==> src/rtl/bus_transfer_arbiter.sv <==
// bus_transfer_arbiter: shares a 16-bit tristate DATA bus between NREQ requesters.
// Each granted request is one register-to-register move.
// Sequence per move is DRIVE (source drives the bus) -> LATCH (destination loads) -> TURN.
// TURN keeps every strobe low and pulses done.
// Every output is registered; the output flops load the decode of the next state.
// Optional build macro: BUS_ARB_FIXED_PRIO_EN selects fixed priority (lowest index wins)
// instead of round-robin, and removes the round-robin pointer.

module bus_transfer_arbiter #(
    parameter int unsigned NREG  = 8,
    parameter int unsigned NREQ  = 4,
    parameter int unsigned SEL_W = 3
) (
    input  logic                    clk,
    input  logic                    reset,
    input  logic [NREQ-1:0]         req,
    input  logic [NREQ*SEL_W-1:0]   req_src,
    input  logic [NREQ*SEL_W-1:0]   req_dst,
    input  logic [NREQ-1:0]         req_offs,
    output logic [NREQ-1:0]         done,
    output logic                    err,
    output logic                    busy,
    output logic [NREG-1:0]         reg_out,
    output logic [NREG-1:0]         reg_in,
    output logic [NREG-1:0]         reg_offset_in
);

    localparam int unsigned IDX_W = (NREQ > 1) ? $clog2(NREQ) : 1;

    typedef enum logic [1:0] {StIdle, StDrive, StLatch, StTurn} state_e;

    state_e             state_q, state_d;
    logic [SEL_W-1:0]   src_q, src_d;
    logic [SEL_W-1:0]   dst_q, dst_d;
    logic               offs_q, offs_d;
    logic               inv_q, inv_d;
    logic [IDX_W-1:0]   win_q, win_d;
`ifndef BUS_ARB_FIXED_PRIO_EN
    logic [IDX_W-1:0]   rr_ptr_q, rr_ptr_d;
`endif

    logic [NREQ-1:0]    done_q, done_d;
    logic               err_q, err_d;
    logic               busy_q, busy_d;
    logic [NREG-1:0]    reg_out_q, reg_out_d;
    logic [NREG-1:0]    reg_in_q, reg_in_d;
    logic [NREG-1:0]    reg_offset_in_q, reg_offset_in_d;

    logic [NREQ-1:0]    req_masked;
    logic               found;
    logic [IDX_W-1:0]   win_idx;
    logic [SEL_W-1:0]   sel_src, sel_dst;
    logic               sel_valid;

    // Arbitration: mask the requester whose done is pulsing, then pick the winner.
    always_comb begin
        req_masked = req;
        for (int unsigned i = 0; i < NREQ; i++) begin
            if (state_q == StTurn && IDX_W'(i) == win_q) begin
                req_masked[i] = 1'b0;
            end
        end
        found   = 1'b0;
        win_idx = '0;
`ifdef BUS_ARB_FIXED_PRIO_EN
        for (int unsigned k = 0; k < NREQ; k++) begin
            if (!found && req_masked[k]) begin
                found   = 1'b1;
                win_idx = IDX_W'(k);
            end
        end
`else
        for (int unsigned k = 1; k <= NREQ; k++) begin
            int unsigned cand;
            cand = (32'(rr_ptr_q) + k) % NREQ;
            if (!found && req_masked[cand[IDX_W-1:0]]) begin
                found   = 1'b1;
                win_idx = cand[IDX_W-1:0];
            end
        end
`endif
        sel_src   = req_src[win_idx*SEL_W +: SEL_W];
        sel_dst   = req_dst[win_idx*SEL_W +: SEL_W];
        sel_valid = (32'(sel_src) < NREG) && (32'(sel_dst) < NREG) && (sel_src != sel_dst);
    end

    // Next-state, request capture, and decode of the registered outputs from the next state.
    always_comb begin
        state_d = state_q;
        src_d   = src_q;
        dst_d   = dst_q;
        offs_d  = offs_q;
        inv_d   = inv_q;
        win_d   = win_q;
`ifndef BUS_ARB_FIXED_PRIO_EN
        rr_ptr_d = rr_ptr_q;
`endif
        unique case (state_q)
            StIdle, StTurn: begin
                if (found) begin
                    src_d   = sel_src;
                    dst_d   = sel_dst;
                    offs_d  = req_offs[win_idx];
                    inv_d   = !sel_valid;
                    win_d   = win_idx;
`ifndef BUS_ARB_FIXED_PRIO_EN
                    rr_ptr_d = win_idx;
`endif
                    // Rejected requests skip the strobes and go straight to done/err.
                    state_d = sel_valid ? StDrive : StTurn;
                end else begin
                    state_d = StIdle;
                end
            end
            StDrive: state_d = StLatch;
            StLatch: state_d = StTurn;
            default: state_d = StIdle;
        endcase

        reg_out_d       = '0;
        reg_in_d        = '0;
        reg_offset_in_d = '0;
        done_d          = '0;
        err_d           = 1'b0;
        busy_d          = (state_d != StIdle);
        if (state_d == StDrive || state_d == StLatch) begin
            reg_out_d = NREG'(1) << src_d;
        end
        if (state_d == StLatch) begin
            if (offs_d) begin
                reg_offset_in_d = NREG'(1) << dst_d;
            end else begin
                reg_in_d = NREG'(1) << dst_d;
            end
        end
        if (state_d == StTurn) begin
            done_d = NREQ'(1) << win_d;
            err_d  = inv_d;
        end
    end

    // State, captured request and output registers; synchronous active-high reset.
    always_ff @(posedge clk) begin
        if (reset) begin
            state_q         <= StIdle;
            src_q           <= '0;
            dst_q           <= '0;
            offs_q          <= 1'b0;
            inv_q           <= 1'b0;
            win_q           <= '0;
`ifndef BUS_ARB_FIXED_PRIO_EN
            rr_ptr_q        <= IDX_W'(NREQ - 1);
`endif
            done_q          <= '0;
            err_q           <= 1'b0;
            busy_q          <= 1'b0;
            reg_out_q       <= '0;
            reg_in_q        <= '0;
            reg_offset_in_q <= '0;
        end else begin
            state_q         <= state_d;
            src_q           <= src_d;
            dst_q           <= dst_d;
            offs_q          <= offs_d;
            inv_q           <= inv_d;
            win_q           <= win_d;
`ifndef BUS_ARB_FIXED_PRIO_EN
            rr_ptr_q        <= rr_ptr_d;
`endif
            done_q          <= done_d;
            err_q           <= err_d;
            busy_q          <= busy_d;
            reg_out_q       <= reg_out_d;
            reg_in_q        <= reg_in_d;
            reg_offset_in_q <= reg_offset_in_d;
        end
    end

    assign done          = done_q;
    assign err           = err_q;
    assign busy          = busy_q;
    assign reg_out       = reg_out_q;
    assign reg_in        = reg_in_q;
    assign reg_offset_in = reg_offset_in_q;

endmodule

==> config.mk <==
export PLATFORM = asap7
export DESIGN_NAME = bus_transfer_arbiter
export DESIGN_NICKNAME = d
export VERILOG_FILES = /design/src/rtl/bus_transfer_arbiter.sv
export SDC_FILE = /design/constraint.sdc
export NUM_CORES = 1
export LEC_CHECK = 0
export BUFFER_PORTS_ARGS = -buffer_cell BUFx2_ASAP7_75t_R
export CORE_ASPECT_RATIO = 0.9
export CORE_MARGIN = 1
export CORE_UTILIZATION = 53
export CORNER = WC
export CTS_BUF_LIST = BUFx4_ASAP7_75t_R BUFx8_ASAP7_75t_R
export DETAILED_ROUTE_END_ITERATION = 10
export PLACE_DENSITY_LB_ADDON = 0.05
export SLEW_MARGIN = 20
export SYNTH_ARGS = -nofsm -noshare
export SYNTH_HDL_FRONTEND = slang
export SYNTH_SLANG_ARGS = --single-unit
==> constraint.sdc <==
# times in ps, capacitances in fF
create_clock -name clk -period 1840 [get_ports clk]
set_input_delay 184 -clock clk [delete_from_list [all_inputs] [get_ports clk]]
set_output_delay 184 -clock clk [all_outputs]
set_load 0.5 [all_outputs]
# --- After elaboration in Yosys (flattened, before gate mapping) ---
# Index checks and enable logic that the tools add are counted.
op_classes:
  n_eq_ne: 10
  n_shift: 5
  reduce_logical: 21
  n_lt_le_gt_ge: 5
  bitwise: 4
  n_mul: 1
  muxes: 35
  addsub: 4
ops:
  columns: ["op", "count"]
  rows:
  - ["variable part select 12 x 5 -> 3 bit", 2]
  - ["2-to-1 mux 1 bit", 17]
  - ["2-to-1 mux 2 bit", 8]
  - ["left shift 1 x 3 -> 8 bit (first input constant)", 2]
  - ["less-than comparator 2 x 3 -> 1 bit (second input constant)", 5]
  - ["2-to-1 mux 3 bit", 4]
  - ["binary-select mux 1 bit (select 2 bit)", 5]
  - ["== test 2 bit (second input constant)", 4]
  - ["logical AND 1 bit", 7]
  - ["case mux 2 bit (3 select lines)", 1]
  - ["OR reduction 2 bit", 3]
  - ["OR reduction 3 bit", 2]
  - ["adder 2 x 1 -> 2 bit (second input constant)", 2]
  - ["adder 2 bit (second input constant)", 2]
  - ["== test 2 x 1 -> 1 bit (second input constant)", 2]
  - ["== test 2 bit (first input constant)", 2]
  - ["logical NOT 1 bit", 4]
  - ["logical NOT 2 bit", 2]
  - ["multiplier 2 x 2 -> 4 bit (second input constant)", 1]
  - ["NOT 1 bit", 4]
  - ["left shift 1 x 2 -> 4 bit (first input constant)", 1]
  - ["!= test 3 bit", 1]
  - ["== test 1 x 2 -> 1 bit (first input constant)", 1]
  - ["AND reduction 2 bit", 1]
  - ["other kinds (2)", 2]
word_totals:
  regBits: 44
  inputBits: 34
  wordCells: 98
  output_inout_bits: 30

# --- Logic depth before layout (Yosys ltp) ---
# Gate-level depths: netlist of run 1.
depth:
  depth_word: 25
  mapped_depth: 13
  depth_no_buf: 9

# --- Least setup slack after synthesis of run 1 ---
# OpenSTA, ideal clock, no wires.
synth_path:
  kind: "input to register"
  from: "input req[2]"
  to: "register done_q[1] (netlist: done[1])"
  setup_ps: 26.8
  cell_stages: 12
  required_time_ps: 1813.2
  path_buffers: 3
  slack_ps: 1194.9
  arrival_time_ps: 618.2
  cell_sequence: "INVx1 > AO31x2 > AO32x1 > BUFx6f > NOR2x2 > BUFx12f > AOI211x1 > AOI21x1 > XOR2x1 > AND4x2 > OA211x2 > BUFx6f"
synth_via:
  elab_chain_cells: 22
  word_cells_on_any_way: 36
  classes_between: "mul: 1; eq/ne: 2; shift: 3; mux: 22; bitwise: 1; reduce/logical: 7"
synth_rtl:
  columns: ["element", "line_no", "rtl"]
  rows:
  - ["from (decl)", "16", "input logic [NREQ-1:0] req,"]
  - ["2-to-1 mux 1 bit (*)", "59", "if (state_q == StTurn && IDX_W'(i) == win_q) begin"]
  - ["binary-select mux 1 bit (select 2 bit)", "76", "if (!found && req_masked[cand[IDX_W-1:0]]) begin"]
  - ["2-to-1 mux 1 bit (implied by the code)", "76", null]
  - ["2-to-1 mux 1 bit", "76", null]
  - ["logical NOT 1 bit", "76", null]
  - ["logical AND 1 bit", "76", null]
  - ["2-to-1 mux 1 bit", "76", null]
  - ["logical NOT 1 bit", "76", null]
  - ["[6 not listed]", null, null]
  - ["variable part select 12 x 5 -> 3 bit (on tied branches)", "82, 83", null]
  - ["!= test 3 bit", "84", "sel_valid = (32'(sel_src) < NREG) && (32'(sel_dst) < NREG) && (sel_src != sel_dst);"]
  - ["2-to-1 mux 2 bit", "110", "state_d = sel_valid ? StDrive : StTurn;"]
  - ["2-to-1 mux 2 bit", "100", "if (found) begin"]
  - ["case mux 2 bit (3 select lines)", "98", "unique case (state_q)"]
  - ["== test 2 bit", "136", "if (state_d == StTurn) begin"]
  - ["NOT 1 bit (no source line)", null, null]
  - ["OR reduction 2 bit (no source line)", null, null]
  - ["to (signal assigned)", "170", "done_q <= done_d;"]
  - ["to (decl)", "42", "logic [NREQ-1:0] done_q, done_d;"]
# Mark *: on every way between the ends. The rest lies on a longest branch, timed or not. The select of a mux whose other input is x is not followed.
# A chain may end at the register's enable or synchronous reset.

# --- Final worst setup path of run 1 ---
layout_path:
  from: "register state_q[0]"
  to: "register reg_out_q[3] (netlist: reg_out[3])"
layout_via:
  elab_chain_cells: 25
  word_cells_on_any_way: 50
  classes_between: "mul: 1; eq/ne: 6; shift: 3; mux: 25; bitwise: 1; reduce/logical: 14"
layout_rtl:
  columns: ["element", "line_no", "rtl"]
  rows:
  - ["from (decl)", "32", "state_e state_q, state_d;"]
  - ["from (signal assigned)", "145", "state_q <= StIdle;"]
  - ["from (signal assigned)", "161", "state_q <= state_d;"]
  - ["== test 2 bit", "59, 98", null]
  - ["logical AND 1 bit", "59", null]
  - ["2-to-1 mux 1 bit", "59", null]
  - ["binary-select mux 1 bit (select 2 bit)", "76", null]
  - ["2-to-1 mux 1 bit (implied by the code)", "76", null]
  - ["2-to-1 mux 1 bit", "76", null]
  - ["logical NOT 1 bit", "76", null]
  - ["logical AND 1 bit", "76", null]
  - ["[9 not listed]", null, null]
  - ["!= test 3 bit", "84", null]
  - ["2-to-1 mux 2 bit", "110", null]
  - ["2-to-1 mux 2 bit", "100", null]
  - ["case mux 2 bit (3 select lines)", "98", null]
  - ["== test 2 x 1 -> 1 bit or == test 2 bit (tied branches)", "126", "if (state_d == StDrive || state_d == StLatch) begin"]
  - ["logical OR 1 bit", "126", null]
  - ["NOT 1 bit (no source line)", null, null]
  - ["OR reduction 2 bit (no source line)", null, null]
  - ["to (signal assigned)", "173", "reg_out_q <= reg_out_d;"]
  - ["to (decl)", "45", "logic [NREG-1:0] reg_out_q, reg_out_d;"]
# Parallel ways exist; a longest one is shown, timed or not. The select of a mux whose other input is x is not followed.

==> metrics, run 1 <==
Min-Delay Path Depth=2; Global Route M2 Usage=15.23%; P_leak=505.3 nW; Syn Nets=319; CTS tree=built; Slew @ Worst Pin=220.8 ps; DRT iter0 DRCs=41; Yosys warning count=1; Final #Nets=372; Die Ht=9.988 um; grt ovf=0; Crit path top cell by count=NAND2x1; crit-path cells=OR4x1 > NAND2x1 > AO32x1 > NOR2x2 > AO211x2 > NAND2x1 > XNOR2x2 > OR5x1 > AND3x2; final setup fails=0; skew final=5.033 ps; Most Crowded Layer GR=M2; Reg-to-Reg Start=state_q[0]; Crit Path Class=reg -> reg; I/O Pins=64; M3 GRT Util=13.81%; Worst path depth=9; die area=108.6 um2; Top FF cell, synth=DFFHQNx1; Root Driver=BUFx4; post-route DRC violation count=0; slowest stage delay, CP=136 ps; unrepaired setup endpoints after global routing=no; M3 routed WL=270 um; WP buf/inv=0; PostCTS Resize Cnt=0; placed cell count=389; ANT cells=0; Synth area leader=DFFHQNx1; outcome=finished clean; FP Rows=29; Critical Path Start Type=flip-flop; TNS Setup=0 ps; Seq/Total Area, Yosys=34.13%; Skew-Pair Late Insertion Delay=84 ps; global-route wire length before repair=1.012 mm; htree depth=2; FF-to-FF setup slack=1051 ps; initial core utilization=54.54%; Synth Register Bits=44; Vias/cell=6.123; wl on M2=243 um; area fraction in and, or, nand and nor cells after synthesis=25.60%; Cell Area, Synth=37.59 um2; fin. max-slew vios=0; XOR/XNOR share of the synthesized area=3.530%; total CTS buffers=5; period utilization=42.90%; Pre-Repair DR Iteration Count=3; Die X-Extent=10.88 um; Max Buffers Root-to-Sink=2; minimum clock period=789.4 ps; Critical Path Sink Type=flip-flop; Worst Path Required=1923 ps; routed wl M4=52 um; Compound-Gate Fraction of Synth Area=24.52%; Post-Route WL=601 um; core area=68.92 um2; Final Hold Viols=0; top-count cell post-synth=INVx1; Clock Pin Slew Worst Setup and Hold Paths=40 ps; GRT M4 Usage=2.879%; Worst R2R End=reg_out[3]; crit-path max FO=15; CTS Sinks=44; HP Class=reg -> reg; FF-to-FF path depth=9; Slowest-stage cell, CP=DFFHQNx1; combinational family with the most area after synthesis=simple AND/OR/NAND/NOR gates; Synth area leaders=DFFHQNx1 34%, AND2x2 7.7%, OA21x2 5.4%; post-CTS setup buffer count=0; Tot GR Track Use=7.164%; HPWL after DPL=477.6 um; layout cell share with drive strength beyond 1=48.38%; FMAX=1267 MHz; vias in the first global route=2360; PortBufs=63; cts hold-fix bufs=0; synth-to-layout area growth=12.30%; CP arrival=872 ps; Worst VDD drop=664.7 uV; average size of a mapped cell=0.1319 um2; Post-synth ARST share=0%; CP delay by family, top=simple AND/OR/NAND/NOR gates; total number of vias=2431; Slew headroom=30.99%; share of the synthesized area in the top cell type=34.13%; Pwr per Cell Area=2638 mW/mm2; Worst setup startpoint=state_q[0]; most common library cells after synthesis=46 x INVx1, 44 x DFFHQNx1, 33 x AND2x2; Non-Filler Instances=397; Max Cap Viol=0; Routed Antenna Nets=0; Post-Syn Instances=285; largest net degree at the start of global routing=17; Avg WL per Cell=1.514 um; synth unique cells=42; GP Congestion=0.5300; Hold Startpoint=inv_q; adder-cell share of the synthesized area=0.3491%; hold path endpoint=inv_q
==> cell families after synthesis <==
kind of cell    Yosys count
simple gates             98
xor+xnor                  8
flops                    44
fa+ha+maj                 1
compound gates           71
buf+inv                  63
==> worst max path at each step <==
stage / slack (ps) / to
after floorplan: 1195 / done[1]
after global placement: 1053 / reg_out[6]
after detailed placement: 1046 / reg_out[6]
after CTS: 1054 / reg_out[3]
after global routing: 1027 / reg_out[5]
final: 1051 / reg_out[3]
==> routing by layer <==
| layer | share of wire, % | vias up |
|---|---|---|
| M1 | - | 1037 |
| M2 | 40 | 1239 |
| M3 | 45 | 116 |
| M4 | 8.7 | 39 |
| M5 | 5.7 | 0 |
| M6 | 0 | 0 |
| M7 | 0 | - |
==> stage by stage <==
step / power [mW] / utilization [%] / hold WS [ps] / cell area [um2] / setup WS (ps)
4_1_cts: 0.1116 / 61.24 / 113.3 / 42.21 / 1054
5_1_grt: 0.1158 / 61.24 / 116.3 / 42.21 / 1027
3_3_place_gp: 0.09973 / 60.10 / 113.9 / 41.42 / 1053
3_5_place_dp: 0.09994 / 60.10 / 113.9 / 41.42 / 1046
6_report: 0.1113 / 61.24 / 113.5 / 42.21 / 1051
2_1_floorplan: 0.09804 / - / 108.2 / 37.59 / 1195
==> worst reg2reg max path, stage delays in order (launching register included) <==
cell      delay, ps
DFFHQNx1        136
OR4x1            90
NAND2x1          31
AO32x1          132
NOR2x2          106
AO211x2          56
NAND2x1          33
XNOR2x2          60
OR5x1           101
AND3x2           45
==> area by class of cell <==
class	instances	area [um2]
Fill cell	390	26.71
Multi-Input combinational cell	178	20.30
Sequential cell	44	12.83
Timing Repair Buffer	63	4.593
Inverter	46	2.012
Tap cell	58	1.691
Clock buffer	5	0.5103
Clock inverter	3	0.2770
==> placed cells by master, fill, tap and decap left out, types with 2 or more instances in the layout <==
| cell type | netlist | routed |
|---|---|---|
| NOR3x1 | 2 | 2 |
| BUFx2 | 2 | 63 |
| AND4x2 | 2 | 2 |
| AOI211x1 | 6 | 6 |
| OR2x2 | 2 | 2 |
| AO211x2 | 3 | 3 |
| NOR2x1 | 20 | 20 |
| OA211x2 | 6 | 6 |
| AND2x2 | 33 | 33 |
| AO21x1 | 13 | 13 |
| INVx1 | 46 | 46 |
| OA31x2 | 4 | 4 |
| AND3x1 | 5 | 5 |
| AND5x1 | 2 | 2 |
| DFFHQNx1 | 44 | 44 |
| NAND2x1 | 8 | 8 |
| AOI21x1 | 8 | 8 |
| OAI21x1 | 4 | 4 |
| XNOR2x2 | 3 | 3 |
| XOR2x2 | 2 | 2 |
| OR3x1 | 8 | 8 |
| BUFx4 | 0 | 5 |
| NOR3x2 | 2 | 2 |
| AND3x2 | 8 | 8 |
| OA21x2 | 20 | 20 |
| XOR2x1 | 2 | 2 |
| INVx5 | 0 | 2 |
| AO31x2 | 3 | 3 |
==> sequential cells by signal, summed over array words and instances, names as in the netlist <==
signal         flops
inv_q              1
reg_in             8
err                1
dst_q              3
reg_offset_in      8
busy               1
reg_out            8
win_q              2
src_q              3
state_q            2
rr_ptr_q           2
done               4
offs_q             1
==> power breakdown <==
group | internal (mW) | switching (mW) | total [mW]
Sequential | 0.0319 | 0.00352 | 0.0355
Clock | 0.00461 | 0.00779 | 0.0124
Combinational | 0.0290 | 0.0341 | 0.0634
Note: power is estimated with default switching activity, not from simulation.
==> run 2: changes to the inputs <==
--- a/config.mk
+++ b/config.mk
@@ -8,7 +8,7 @@
 export BUFFER_PORTS_ARGS = -buffer_cell BUFx2_ASAP7_75t_R
 export CORE_ASPECT_RATIO = 0.9
 export CORE_MARGIN = 1
-export CORE_UTILIZATION = 53
+export CORE_UTILIZATION = 51
 export CORNER = WC
 export CTS_BUF_LIST = BUFx4_ASAP7_75t_R BUFx8_ASAP7_75t_R
 export DETAILED_ROUTE_END_ITERATION = 10
==> constraint.sdc (replaced) <==
# times in ps, capacitances in fF
create_clock -name clk -period 705 [get_ports clk]
set_input_delay 70.5 -clock clk [delete_from_list [all_inputs] [get_ports clk]]
set_output_delay 70.5 -clock clk [all_outputs]
set_load 0.5 [all_outputs]
==> run 2 against run 1 <==
Effect of this change: clock power up 150%; sequential power rose to 2.6 times the previous value; combinational power rose to 2.7 times the previous value; worst hold slack worse by 92 ps; routed wire length up 4.0%; critical path depth up 1; total power rose to 2.6 times the previous value; count of clock-buffer cells in the layout up 1; clock skew down 0.29 ps; setup slack worse by 1000 ps; critical path type unchanged; critical endpoint is now done[1]; largest cell class unchanged; largest power group unchanged.
==> metrics, run 2 (synthesized netlist as in run 1, its figures left out) <==
crit-path max FO=16; Skew-Pair Late Insertion Delay=80 ps; Avg WL per Cell=1.532 um; Die X-Extent=11.05 um; CP arrival=745 ps; vias in the first global route=2380; FP Rows=29; final setup fails=0; grt ovf=0; htree depth=2; outcome=finished clean; Post-Route WL=625 um; initial core utilization=53.23%; CTS tree=built; Max Cap Viol=0; Slew @ Worst Pin=158.6 ps; most common cell after layout, fill and taps aside=BUFx2; total number of vias=2479; FMAX=1470 MHz; post-route DRC violation count=0; Final #Nets=383; P_leak=518.9 nW; Worst VDD drop=2088 uV; minimum clock period=680.1 ps; Critical Path Sink Type=flip-flop; Root Driver=BUFx4; period utilization=96.47%; global-route wire length before repair=1.016 mm; CP delay by family, top=simple AND/OR/NAND/NOR gates; WP buf/inv=1; HP Class=in -> reg; Reg-to-Reg Start=state_q[0]; DRT iter0 DRCs=62; Die Ht=10.14 um; skew final=4.743 ps; final worst setup slack=24.86 ps; HPWL after DPL=506.9 um; ANT cells=0; Max Buffers Root-to-Sink=2; Hold Startpoint=reset; Vias/cell=6.076; Critical Path Start Type=flip-flop; slowest stage delay, CP=105 ps; Worst setup startpoint=state_q[0]; Routed Antenna Nets=0; Final Hold Viols=0; FF-to-FF setup slack=25 ps; unrepaired setup endpoints after global routing=no; Crit Path Class=reg -> reg; I/O Pins=64; fillers=406; core area=70.61 um2; largest net degree at the start of global routing=17; layout cell share with drive strength beyond 1=50.00%; Pre-Repair DR Iteration Count=2; dpl ws=23.04 ps; synth-to-layout area growth=14.66%; Worst Path Required=770 ps; commonest cells after routing, fill and taps aside=71 x BUFx2, 46 x INVx1, 44 x DFFHQNx1; PortBufs=63; Slowest-stage cell, CP=DFFHQNx1; Slew headroom=50.43%; fin. max-slew vios=0; Tot GR Track Use=6.992%; Pwr per Cell Area=6823 mW/mm2; TNS Setup=0 ps; total CTS buffers=5; die area=112.1 um2; crit-path cells=OR4x1 > NAND3x1 > OA211x2 > NOR2x2 > BUFx3 > AO211x2 > NAND2x2 > XOR2x1 > AND4x2 > OA211x2; GP Congestion=0.5392; CTS Sinks=44; Clock Pin Slew Worst Setup and Hold Paths=36 ps; Crit path top cell by count=OA211x2
-- run 2: per-layer routing --
layer,vias to the layer above,routed length [um],global-route usage (%)
M1,1059,-,-
M2,1249,259,15.58
M3,133,272,13.19
M4,38,59,3.129
M5,0,32,2.341
M6,0,0,0
M7,-,0,0
-- run 2: layout make-up --
cell class / instances / area, um2 / area share, %
multi-input cells: 179 / 20.44 / 47.43
clock inverters: 2 / 0.1312 / 0.3045
repair buffers: 73 / 5.380 / 12.48
clock buffers: 6 / 0.6124 / 1.421
well taps: 58 / 1.691 / 3.924
flip-flops and latches: 44 / 12.83 / 29.77
inverters: 46 / 2.012 / 4.668
-- run 2: stage by stage --
stage | hold slack (ps) | utilization, % | area [um2] | total power, mW | cells
floorplan | 65.81 | - | 37.59 | 0.2551 | 285
global placement | 110.7 | 59.45 | 41.98 | 0.2636 | 396
detailed placement | 111.6 | 59.45 | 41.98 | 0.2637 | 396
CTS | 20.15 | 60.50 | 42.72 | 0.2928 | 404
global route | 18.22 | 61.04 | 43.10 | 0.3072 | 408
finish | 21.54 | 61.04 | 43.10 | 0.2941 | 408
-- run 2: final timing paths --
check,depth (start not counted),endpoint
max reg2reg,10,done[1]
min reg2reg,2,err
min,2,win_q[1]
max,10,done[1]
-- run 2: what timing repair did --
item	4_1_cts	5_1_grt
resized for setup	0	1
hold buffers	0	0
setup buffers	0	3
endpoints found under the setup margin	0	8
-- run 2: power breakdown --
| group | internal (mW) | switching, mW | total [mW] |
|---|---|---|---|
| clock | 0.0128 | 0.0179 | 0.0307 |
| sequential | 0.0833 | 0.00728 | 0.0907 |
| combinational | 0.0796 | 0.0927 | 0.173 |
==> run 3: changes to the inputs <==
--- a/config.mk
+++ b/config.mk
@@ -6,9 +6,11 @@
 export NUM_CORES = 1
 export LEC_CHECK = 0
 export BUFFER_PORTS_ARGS = -buffer_cell BUFx2_ASAP7_75t_R
+export CELL_PAD_IN_SITES_DETAIL_PLACEMENT = 1
+export CELL_PAD_IN_SITES_GLOBAL_PLACEMENT = 2
 export CORE_ASPECT_RATIO = 0.9
 export CORE_MARGIN = 1
-export CORE_UTILIZATION = 51
+export CORE_UTILIZATION = 33
 export CORNER = WC
 export CTS_BUF_LIST = BUFx4_ASAP7_75t_R BUFx8_ASAP7_75t_R
 export DETAILED_ROUTE_END_ITERATION = 10
==> run 3 against run 2 <==
Effect of this change: non-clock buffer count decreased by 2; worst hold slack got worse by 1.3 ps; via count decreased by 2.7%; register-to-register slack improved by 4 ps; sequential share of layout area decreased by 0.23 points; utilization decreased by 22 points; critical path type unchanged; highest routed layer unchanged.
==> metrics, run 3 (synthesized netlist as in run 1, its figures left out) <==
outcome=finished clean; Max Buffers Root-to-Sink=2; Tot GR Track Use=5.591%; TNS Setup=0 ps; unrepaired setup endpoints after global routing=no; minimum clock period=676.0 ps; crit-path cells=OR4x1 > NAND3x1 > OA211x2 > BUFx6f > NOR3x2 > OR3x1 > NAND2x1 > XNOR2x2 > OR5x1 > AND3x2; DRT iter0 DRCs=32; GP Congestion=0.5428; Post-DP Area=42.56 um2; CP arrival=758 ps; die area=160.6 um2; Pwr per Cell Area=6885 mW/mm2; total CTS buffers=5; total number of vias=2413; Final #Nets=380; CTS tree=built; FP Rows=37; ANT cells=0; placed cell count=413; I/O Pins=64; skew final=5.302 ps; Reg-to-Reg Start=win_q[0]; Worst setup startpoint=win_q[0]; largest net degree at the start of global routing=17; routed wl M4=35 um; Pre-Repair DR Iteration Count=2; synth-to-layout area growth=15.56%; Vias/cell=5.732; Crit Path Class=reg -> reg; global-route wire length before repair=1.169 mm; fin. max-slew vios=0; Skew-Pair Late Insertion Delay=82 ps; Non-Filler Instances=421; Hold Startpoint=reset; Slew headroom=49.00%; crit-path max FO=9; initial core utilization=33.66%; commonest cells after routing, fill and taps aside=69 x BUFx2, 46 x INVx1, 44 x DFFHQNx1; Critical Path Sink Type=flip-flop; htree depth=2; Final Hold Viols=0; Slowest-stage cell, CP=DFFHQNx1; final setup fails=0; P_leak=518.6 nW; dpl ws=12.40 ps; Worst Path Required=787 ps; M3 routed WL=333 um; CTS Sinks=44; Die X-Extent=13.25 um; fillers=716; vias in the first global route=2496; Max Cap Viol=0; Slew @ Worst Pin=163.2 ps; grt ovf=0; PortBufs=63; slowest stage delay, CP=108 ps; Die Ht=12.12 um; HP Class=in -> reg; wl on M2=328 um; period utilization=95.89%; post-route DRC violation count=0; HPWL after DPL=598.6 um; FMAX=1479 MHz; Final Instance Area=43.43 um2; most common cell after layout, fill and taps aside=BUFx2; Critical Path Start Type=flip-flop; final worst setup slack=28.96 ps; post-CTS setup buffer count=0; layout cell share with drive strength beyond 1=49.86%; Avg WL per Cell=1.734 um; cts hold-fix bufs=0; Post-Route WL=730 um; Root Driver=BUFx4; core area=111.7 um2; Clock Pin Slew Worst Setup and Hold Paths=40 ps; Worst VDD drop=2138 uV; Routed Antenna Nets=0
run 3: changes by cell type in the layout (fill, tap and decap cells not counted):
cell,delta
BUFx2,-2
AO32x1,-1
AO32x2,+1
BUFx4,-1
BUFx5,-1
BUFx6f,+1
BUFx8,+1
INVx2,-1
INVx5,+1
NOR2x2,-1
run 3: routing by layer:
layer,share of wire [%],GRT usage [%],vias up
M1,-,-,1053
M2,45,12.62,1221
M3,46,11.15,101
M4,4.8,1.691,38
M5,4.2,1.845,0
M6,0,0,0
M7,0,0,-
run 3: power breakdown:
part / switching, mW / internal [mW] / leakage [nW]
clock: 0.0198 / 0.0150 / 14.4
combinational: 0.0940 / 0.0789 / 387
sequential: 0.00757 / 0.0832 / 117
total: 0.121 / 0.177 / 519
run 3: path summary, 6_finish.rpt:
| kind | cells past startpoint | slack [ps] | endpoint |
|---|---|---|---|
| hold / removal | 2 | 20 | win_q[1] |
| setup / recovery | 10 | 29 | reg_out[6] |
| setup reg to reg | 10 | 29 | reg_out[6] |
| hold reg to reg | 2 | 114 | err |
run 3: area by class of cell:
type / count / area, um2 / share of cell area [%]
multi-input combinational: 178 / 20.31 / 46.76
sequential: 44 / 12.83 / 29.54
timing repair buffer: 71 / 5.263 / 12.12
tap: 74 / 2.158 / 4.968
inverter: 46 / 2.012 / 4.632
clock buffer: 6 / 0.6853 / 1.578
clock inverter: 2 / 0.1750 / 0.4028
run 3: worst max-delay path: cells and delay by family (launching register included):
| kind | cells | cell delay, ps |
|---|---|---|
| buffers and inverters | 1 | 46 |
| xor gates and xnor gates | 1 | 60 |
| AOI/OAI and AO/OA | 1 | 72 |
| and+or+nand+nor | 7 | 385 |
| DFF | 1 | 108 |
run 3: metrics by stage:
stage          total power, mW  hold slack, ps  util, %
3_5_place_dp            0.2687           114.2    38.11
6_report                0.2990           20.25    38.90
5_1_grt                 0.3130           19.90    38.90
2_1_floorplan           0.2551           65.81        -
3_3_place_gp            0.2685           113.0    38.11
4_1_cts                 0.3024           18.85    38.88
run 3: timing repair:
action / 4_1_cts / 5_1_grt
endpoints found under the hold margin: 0 / 0
gates resized for setup: 0 / 1
endpoints found under the setup margin: 0 / 9
